--- src/rtl/sift_sched_pkg.sv ---
// sift_sched_pkg: FSM encoding, default frame geometry and result entry width for the SIFT frame scheduler.
package sift_sched_pkg;
  typedef enum logic [1:0] {IDLE, STREAM, DRAIN, DONE} state_t;
  localparam int DEF_WIDE = 256;
  localparam int DEF_HIGN = 256;
  localparam int DEF_DW = 8;
  localparam int DEF_CNT_DW = 16;
  localparam int DEF_RES_W = 2 * DEF_CNT_DW;
  function automatic int res_w(input int cnt_dw);
    return 2 * cnt_dw;
  endfunction
endpackage

--- src/rtl/sift_res_fifo.sv ---
// sift_res_fifo: shifting result FIFO whose head is slot 0, so dout comes straight from a register.
module sift_res_fifo #(
  parameter int WIDTH = 32,
  parameter int DEPTH = 16
) (
  input  logic             clk,
  input  logic             rst,
  input  logic             flush,
  input  logic             push,
  input  logic [WIDTH-1:0] din,
  input  logic             pop,
  output logic             full,
  output logic             empty,
  output logic [WIDTH-1:0] dout
);
  localparam int CW = $clog2(DEPTH) + 1;
  logic [WIDTH-1:0] mem [DEPTH];
  logic [WIDTH-1:0] shifted [DEPTH];
  logic [CW-1:0] cnt;
  logic [CW-1:0] wa;
  logic do_pop;
  logic do_push;
  assign full = cnt == CW'(DEPTH);
  assign empty = cnt == '0;
  assign do_pop = pop && !empty;
  assign do_push = push && (!full || do_pop);
  assign wa = cnt - CW'(do_pop);
  assign dout = mem[0];
  always_comb begin
    shifted[DEPTH-1] = '0;
    for (int i = 0; i < DEPTH - 1; i++) shifted[i] = mem[i+1];
  end
  // a pop shifts every slot down, so the push lands one slot lower
  always_ff @(posedge clk) begin
    if (rst || flush) begin
      cnt <= '0;
      for (int i = 0; i < DEPTH; i++) mem[i] <= '0;
    end else begin
      cnt <= cnt + CW'(do_push) - CW'(do_pop);
      for (int i = 0; i < DEPTH; i++)
        mem[i] <= (do_push && wa == CW'(i)) ? din : do_pop ? shifted[i] : mem[i];
    end
  end
endmodule

--- src/rtl/sift_frame_sched.sv ---
// sift_frame_sched: streams an image pair to the matcher and buffers match results.
// Define SIFT_SCHED_PERF_EN to add the perf_cyc pause-cycle counter.
module sift_frame_sched
  import sift_sched_pkg::*;
#(
  parameter int WIDE = DEF_WIDE,
  parameter int HIGN = DEF_HIGN,
  parameter int DW = DEF_DW,
  parameter int CNT_DW = DEF_CNT_DW,
  parameter int DRAIN_CYC = 64,
  parameter int FIFO_DEPTH = 16
) (
  input  logic                  clk,
  input  logic                  rst,
  input  logic                  start,
  input  logic                  abort,
  input  logic                  pause,
  output logic                  rd_en,
  output logic [CNT_DW-1:0]     rd_addr,
  input  logic [DW-1:0]         rd_data1,
  input  logic [DW-1:0]         rd_data2,
  output logic                  valid_in,
  output logic [DW-1:0]         data_in1,
  output logic [DW-1:0]         data_in2,
  input  logic                  valid_match,
  input  logic [2*CNT_DW-1:0]   match_addr,
  output logic                  res_valid,
  input  logic                  res_ready,
  output logic [2*CNT_DW-1:0]   res_data,
  output logic                  busy,
  output logic                  done,
  output logic                  ovf,
`ifdef SIFT_SCHED_PERF_EN
  output logic [31:0]           perf_cyc,
`endif
  output logic [CNT_DW-1:0]     match_cnt
);
  localparam int RW = res_w(CNT_DW);
  localparam int DCW = $clog2(DRAIN_CYC + 1);
  localparam logic [CNT_DW-1:0] LAST = CNT_DW'(WIDE * HIGN - 1);
  state_t state;
  state_t state_nxt;
  logic [DCW-1:0] drain_cnt;
  logic go;
  logic pop;
  logic full;
  logic empty;
  assign go = state == IDLE && start;
  assign rd_en = state == STREAM && !pause;
  assign busy = state == STREAM || state == DRAIN;
  assign done = state == DONE;
  assign data_in1 = valid_in ? rd_data1 : '0;
  assign data_in2 = valid_in ? rd_data2 : '0;
  assign res_valid = !empty;
  assign pop = res_valid && res_ready;
  always_comb begin
    state_nxt = state;
    case (state)
      IDLE:    state_nxt = start ? STREAM : IDLE;
      STREAM:  state_nxt = abort ? IDLE : (rd_en && rd_addr == LAST) ? DRAIN : STREAM;
      DRAIN:   state_nxt = abort ? IDLE : (drain_cnt == DCW'(DRAIN_CYC - 1)) ? DONE : DRAIN;
      default: state_nxt = IDLE;
    endcase
  end
  // rd_addr parks on the last pixel rather than wrapping
  always_ff @(posedge clk) begin
    if (rst) begin
      state <= IDLE;
      rd_addr <= '0;
      drain_cnt <= '0;
      valid_in <= 1'b0;
      match_cnt <= '0;
      ovf <= 1'b0;
    end else begin
      state <= state_nxt;
      valid_in <= rd_en;
      rd_addr <= go ? '0 : (rd_en && rd_addr != LAST) ? rd_addr + 1'b1 : rd_addr;
      drain_cnt <= state == DRAIN ? drain_cnt + 1'b1 : '0;
      match_cnt <= go ? '0 : (valid_match && state != IDLE && !(&match_cnt)) ? match_cnt + 1'b1 : match_cnt;
      ovf <= go ? 1'b0 : (valid_match && full && !pop) ? 1'b1 : ovf;
    end
  end
`ifdef SIFT_SCHED_PERF_EN
  always_ff @(posedge clk) begin
    if (rst) perf_cyc <= '0;
    else perf_cyc <= go ? '0 : (busy && pause) ? perf_cyc + 32'd1 : perf_cyc;
  end
`endif
  sift_res_fifo #(.WIDTH(RW), .DEPTH(FIFO_DEPTH)) u_fifo (
    .clk(clk),
    .rst(rst),
    .flush(go),
    .push(valid_match),
    .din(match_addr),
    .pop(pop),
    .full(full),
    .empty(empty),
    .dout(res_data)
  );
endmodule

--- config.mk ---
export PLATFORM = ihp-sg13g2
export DESIGN_NAME = sift_frame_sched
export DESIGN_NICKNAME = d
export VERILOG_FILES = /design/src/rtl/sift_sched_pkg.sv /design/src/rtl/sift_res_fifo.sv /design/src/rtl/sift_frame_sched.sv
export SDC_FILE = /design/constraint.sdc
export NUM_CORES = 1
export LEC_CHECK = 0
export BUFFER_PORTS_ARGS = -buffer_cell sg13g2_buf_2
export CORE_UTILIZATION = 45
export CTS_BUF_LIST = sg13g2_buf_2 sg13g2_buf_4 sg13g2_buf_8
export CTS_CLUSTER_DIAMETER = 30
export DETAILED_ROUTE_END_ITERATION = 7
export GPL_TIMING_DRIVEN = 0
export PLACE_DENSITY = 0.7
export RECOVER_POWER = 25
export SYNTH_ARGS = -nofsm -noshare
export SYNTH_HDL_FRONTEND = slang
export SYNTH_SLANG_ARGS = --single-unit
--- constraint.sdc ---
create_clock -name clk -period 2.8 [get_ports clk]
set_clock_uncertainty 0.1 [all_clocks]
set_input_delay 0 -clock clk [delete_from_list [all_inputs] [get_ports clk]]
set_output_delay 0 -clock clk [all_outputs]
set_load 0.03 [all_outputs]
==> impl_metrics.json, run 1 <==
{
  "timing.critical_path.cells": "buf_16 -> buf_16 -> buf_1 -> nor4_2 -> a21oi_2 -> buf_8 -> buf_1 -> buf_16 -> buf_1 -> buf_2 -> buf_1 -> nand2_1 -> a221oi_1",
  "vdd.ir_drop.worst_mv": 10.7,
  "final_total_power_uw": 22800,
  "wp_data_arrival_ns": 2.82,
  "synth_top_area_cell": "dfrbpq_1",
  "grt_setup_unrepaired": "false",
  "postRouteAntennaNets": 0,
  "grt_start_max_net_pins": 17,
  "synth_top_cell_area_share": 0.479,
  "critical_path.reg2reg.endpoint": "u_fifo.mem[0][95]$_SDFFE_PP0P_",
  "synth_most_common_cell": "dfrbpq_1",
  "antenna_found_initial": 0,
  "fanout_violations": 1,
  "max_freq_mhz": 380,
  "fin_cells": 4391,
  "vias_per_cell": 6.32,
  "post_synth_num_cell_types": 38,
  "critPathMostFrequentCell": "buf_1",
  "die_width_um": 392,
  "synthTopCellsByCount": "dfrbpq_1 (560), nand2_1 (482), a221oi_1 (379)",
  "synth-seq-area-share": 0.479,
  "starting_utilization_of_the_core_area": 0.457,
  "insertion_delay_ns": 0.46,
  "detailroute.via_count": 27800,
  "ioPinCount": 141,
  "cts_tree": "built",
  "numPortBuffers": 136,
  "worstSetupPathType": "flop to flop",
  "tapCellCount": 0,
  "yosys_most_used_dff": "dfrbpq_1",
  "cts_num_sinks": 560,
  "antenna_cells_inserted": 0,
  "hold_violations": 0,
  "path_depth": 13,
  "clockRootBuffer": "buf_8",
  "first_pass_grt_wire_length_mm": 233,
  "synth.cell_area_mm2": 0.0572,
  "fp-row-count": 93,
  "design.die.area_mm2": 0.153,
  "post_route_cells_drive_above_1_share": 0.239,
  "grt_usage": 0.139,
  "clk_path_buf_depth": 4,
  "final_period_utilization": 0.939,
  "clk_pin_slew_ns": 0.03,
  "final_area_mm2": 0.0721,
  "drt-wirelength-per-cell_um": 37.9,
  "timing.max_cap.violations": 0,
  "via_count_of_the_first_global_routing_pass": 27300,
  "failed_checks": "fanout limit",
  "worst-r2r-cell-count": 13,
  "end_kind": "flop",
  "design.core.area_mm2": 0.125,
  "drt_first_pass_iters": 5,
  "route.detailed.drc": 0,
  "worstSetupStartpointType": "flop",
  "cts-htree-levels": 5,
  "syn_inst": 2971,
  "timing.critical_path.required_ns": 2.99,
  "crit_slowest_cell": "buf_1",
  "family_with_the_most_delay_on_the_worst_path": "buffers and inverters",
  "timing.critical_path.fanout_max": 8,
  "final_net_count": 4308,
  "critical_hold_path_startpoint": "match_addr[30]",
  "regToRegSetupSlack_ns": 0.17,
  "largest_stage_delay_on_the_critical_path_ns": 0.31,
  "crit_path_setup_slack_layout_ns": 0.170,
  "initialDrtViolationCount": 2470,
  "worstReg2RegStart": "u_fifo.cnt[3]$_SDFF_PP0_",
  "report.final.setup_viol": 0,
  "total_leakage_power_uw": 3.82,
  "hpwlAfterDp_mm": 133,
  "hp-class": "input port to flop",
  "yosysWarnings": 1,
  "timing.max_slew.rel_slack": 0.802,
  "finalWeightedCongestion": 0.556,
  "status": "finished with violations",
  "min_period_ns": 2.63,
  "cellPowerDensity_mw_per_mm2": 316,
  "route.final.wire_length_mm": 166,
  "timing.critical_path.buf_inv": 9,
  "cells_taking_the_most_area_after_synthesis": "dfrbpq_1 (48%), a221oi_1 (9.6%), a21oi_2 (8.2%), nand2_1 (6.1%), buf_16 (5.6%)",
  "max_slew.worst_pin.slew_ns": 0.497,
  "dp_cells": 3982,
  "layout-area-overhead-vs-synth_pct": 26.0,
  "yosys_register_bits": 560,
  "die_h_um": 392,
  "slew_viol_final": 0,
  "grt_remaining_overflow": 0,
  "dpl_cell_area_mm2": 0.0648,
  "min_delay_endpoint": "u_fifo.mem[0][286]$_SDFFE_PP0P_",
  "cts_buffers": 226,
  "postSynthAreaPerCell_um2": 19.3,
  "min_delay_path_depth": 4,
  "preCtsSetupSlack_ns": -0.828
}
==> logic make-up (layout without fill, tap and decap cells) <==
logic type / count (synthesis) / count (layout) / share of synthesized area
AOI/OAI and AO/OA: 900 / 900 / 0.210
xor gates and xnor gates: 27 / 27 / 0.00685
buffers and inverters: 434 / 1295 / 0.125
DFF: 560 / 560 / 0.479
muxes: 140 / 140 / 0.0444
other: 1 / 560 / 0.000127
and+or+nand+nor: 909 / 909 / 0.134
==> where the power goes <==
group | switching [uW] | total [uW] | internal (uW)
Clock | 3330 | 10300 | 6970
Sequential | 22.2 | 10900 | 10900
Combinational | 1050 | 1550 | 497
Total | 4400 | 22800 | 18400
==> layout make-up <==
class	count	area [um2]
clock buffers	261	6160
multi-input cells	1976	22600
inverters	41	223
fillers	6630	53100
tie cells	560	4060
plain buffers	393	6760
clock inverters	105	700
repair buffers	495	4140
flip-flops and latches	560	27400
==> flip-flops by register name, indices dropped and copies added (netlist names) <==
name        cells
drain_cnt       7
u_fifo.mem    512
u_fifo.cnt      5
rd_addr        16
match_cnt      16
state           2
valid_in        1
ovf             1
==> cell usage in the layout, fill, tap and decap left out, drive strengths merged, types with 26 or more instances in the layout <==
cell type    instances
a21oi              435
a221oi             379
and2                88
and3                32
buf               1106
dfrbpq             560
dlygate4sd3         43
inv                146
mux2               140
nand2              533
nor2               149
nor2b               26
o21ai               80
tiehi              560
==> repair_timing <==
item	in CTS	in global routing
setup buffers	0	0
gates resized for setup	14	15
hold endpoints to repair	301	0
hold buffers	43	0
setup endpoints to repair	353	166
==> metal layers <==
layer   GRT usage  vias to the layer above  wire length (um)  share of wire
Metal2      0.316                    13000             76600           0.46
Metal3      0.228                     1374             75500           0.45
Metal5    0.00160                        -               924         0.0056
Metal4     0.0181                       74             13200          0.080
Metal1          -                    13300                 -              -
==> through the flow <==
stage	hold slack, ns	util	TNS (ns)
2_1_floorplan	0.0187	-	0
3_3_place_gp	0.123	0.499	0
3_5_place_dp	0.123	0.518	-150.08
4_1_cts	0.0279	0.578	0
5_1_grt	0.0332	0.576	0
6_report	0.0808	0.576	0
==> tightest hold or removal path, cell delays in order <==
cell and delay, ns:
dlygate4sd3_1 0.35, buf_2 0.09, o21ai_1 0.08, nor2b_2 0.05
==> worst max-delay path by stage <==
stage / from / endpoint
floorplan: u_fifo.cnt[1]$_SDFF_PP0_ / u_fifo.mem[0][228]$_SDFFE_PP0P_
global route: u_fifo.cnt[3]$_SDFF_PP0_ / u_fifo.mem[0][338]$_SDFFE_PP0P_
CTS: u_fifo.cnt[3]$_SDFF_PP0_ / u_fifo.mem[0][161]$_SDFFE_PP0P_
finish: u_fifo.cnt[3]$_SDFF_PP0_ / u_fifo.mem[0][95]$_SDFFE_PP0P_
detailed placement: u_fifo.cnt[3]$_SDFF_PP0_ / u_fifo.mem[0][220]$_SDFFE_PP0P_
global placement: state[0]$_SDFF_PP0_ / match_cnt[3]$_SDFFE_PP0P_
No activity file was read; power rests on OpenSTA's default activity.
==> run 2: changes to the inputs <==
ABC_CLOCK_PERIOD_IN_PS = 2800   (was default)
CELL_PAD_IN_SITES_DETAIL_PLACEMENT = 1   (was default)
CELL_PAD_IN_SITES_GLOBAL_PLACEMENT = 2   (was default)
PLACE_DENSITY = default   (was 0.7)
PLACE_DENSITY_LB_ADDON = 0.1   (was default)
==> impl_metrics.json, run 2 (synthesis gave the netlist of run 1 again) <==
{
  "status": "finished with violations",
  "failed_checks": "fanout limit",
  "first_pass_grt_wire_length_mm": 257,
  "timing.critical_path.required_ns": 2.99,
  "final_area_mm2": 0.0721,
  "min_period_ns": 2.68,
  "timing.critical_path.cells": "buf_16 -> buf_16 -> buf_1 -> nor4_2 -> a21oi_2 -> buf_8 -> buf_1 -> buf_16 -> buf_1 -> buf_8 -> buf_1 -> a21oi_2 -> a221oi_1",
  "grt_usage": 0.153,
  "timing.max_cap.violations": 0,
  "worstSetupPathType": "flop to flop",
  "clk_path_buf_depth": 4,
  "final_net_count": 4323,
  "crit_slowest_cell": "buf_1",
  "end_kind": "flop",
  "max_slew.worst_pin.slew_ns": 0.510,
  "wp_data_arrival_ns": 2.87,
  "register_bank_with_the_most_flops": "u_fifo.mem",
  "cts_setup_buffers": 0,
  "critPathMostFrequentCell": "buf_1",
  "largest_stage_delay_on_the_critical_path_ns": 0.35,
  "layout_common_cells": "dfrbpq_1 (560), tiehi (560), buf_1 (534), nand2_1 (482), a221oi_1 (379)",
  "cellPowerDensity_mw_per_mm2": 318,
  "tapCellCount": 0,
  "drt_first_pass_iters": 5,
  "worstSetupStartpoint": "u_fifo.cnt[3]$_SDFF_PP0_",
  "layout-area-overhead-vs-synth_pct": 26.1,
  "postRouteAntennaNets": 0,
  "drt-wirelength-per-cell_um": 41.7,
  "grt_setup_unrepaired": "false",
  "ioPinCount": 141,
  "finalWeightedCongestion": 0.555,
  "biggestRegsByFlops": "u_fifo.mem: 512 flops, match_cnt: 16 flops, rd_addr: 16 flops",
  "cts_num_sinks": 560,
  "clk_pin_slew_ns": 0.03,
  "worstReg2RegStart": "u_fifo.cnt[3]$_SDFF_PP0_",
  "final_period_utilization": 0.956,
  "hold_violations": 0,
  "route.detailed.drc": 0,
  "timing.max_slew.rel_slack": 0.797,
  "insertion_delay_ns": 0.45,
  "antenna_cells_inserted": 0,
  "starting_utilization_of_the_core_area": 0.457,
  "via_count_of_the_first_global_routing_pass": 28600,
  "dp_cells": 3982,
  "grt_remaining_overflow": 0,
  "clockRootBuffer": "buf_8",
  "largest_reg_flops": 512,
  "post_route_cells_drive_above_1_share": 0.244,
  "route.final.wire_length_mm": 184,
  "total_leakage_power_uw": 3.41,
  "fin_cells": 4405,
  "multi_input_area_mm2": 0.0226,
  "antenna_found_initial": 3,
  "critical_hold_path_startpoint": "match_addr[21]",
  "numPortBuffers": 136,
  "worstSetupStartpointType": "flop",
  "timing.critical_path.fanout_max": 8,
  "finalCoreUtilization": 0.576,
  "detailroute.via_count": 28000,
  "hpwlAfterDp_mm": 148,
  "fp-row-count": 93,
  "slew_viol_final": 0,
  "cts_buffers": 241,
  "design.die.area_mm2": 0.153,
  "die_h_um": 392,
  "cts-htree-levels": 5,
  "regArea_mm2": 0.0274,
  "cts_tree": "built",
  "fillerInstances": 8027,
  "dpl_cell_area_mm2": 0.0648,
  "max_freq_mhz": 374,
  "report.final.setup_viol": 0,
  "design.core.area_mm2": 0.125,
  "initialDrtViolationCount": 2223,
  "hp-class": "input port to flop",
  "die_width_um": 392,
  "fanout_violations": 1,
  "grt_start_max_net_pins": 17,
  "vias_per_cell": 6.35,
  "vdd.ir_drop.worst_mv": 9.94
}
[run 2: cell types whose count changed in the layout (fill, tap and decap cells not counted), sizes merged]
cell / previous run / this run
buf: 1106 / 1104
dlygate4sd3: 43 / 44
inv: 146 / 161
[run 2: layout make-up]
class	instances	area share
plain buffers	393	0.0934
clock buffers	260	0.0850
clock inverters	120	0.0109
inverters	41	0.00309
multi-input cells	1976	0.313
flip-flops and latches	560	0.380
tie cells	560	0.0563
repair buffers	495	0.0575
[run 2: worst max-delay path: cells and delay by family, from the launching register on]
family                 cells  cell delay (ns)
buffers and inverters      9             1.65
AOI/OAI and AO/OA          3             0.44
DFF                        1             0.21
and+or+nand+nor            1             0.12
[run 2: what timing repair did]
item	CTS	global route
hold buffers	43	0
endpoints found under the setup margin	343	175
gates resized for setup	23	10
hold endpoints to repair	295	0
[run 2: worst paths after layout]
kind / depth (start not counted) / slack, ns / endpoint
worst min-delay path: 4 / 0.07 / u_fifo.mem[0][277]$_SDFFE_PP0P_
worst min register to register: 2 / 0.19 / ovf$_SDFFE_PP0P_
worst max-delay path: 13 / 0.12 / u_fifo.mem[0][312]$_SDFFE_PP0P_
worst max register to register: 13 / 0.12 / u_fifo.mem[0][312]$_SDFFE_PP0P_
[run 2: routing by layer]
metal	wire [um]	global-route usage
Metal2	92600	0.371
Metal3	81100	0.243
Metal5	198	0
Metal4	9770	0.0123
[run 2: where the power goes]
part	total (uW)	internal, uW	switching, uW
combinational	1600	505	1090
clock	10400	6960	3420
sequential	10900	10900	22.3
total	22900	18400	4530
[run 2: stage by stage]
stage	setup WS [ns]	TNS, ns	hold slack [ns]	power [uW]
6_report	0.123	0	0.0742	22900
5_1_grt	0.0137	0	0.0151	23400
4_1_cts	0.00698	0	0.0138	22800
3_5_place_dp	-0.905	-145.84	0.129	12600
3_3_place_gp	0.987	0	0.129	12300
2_1_floorplan	1.29	0	0.0187	11900
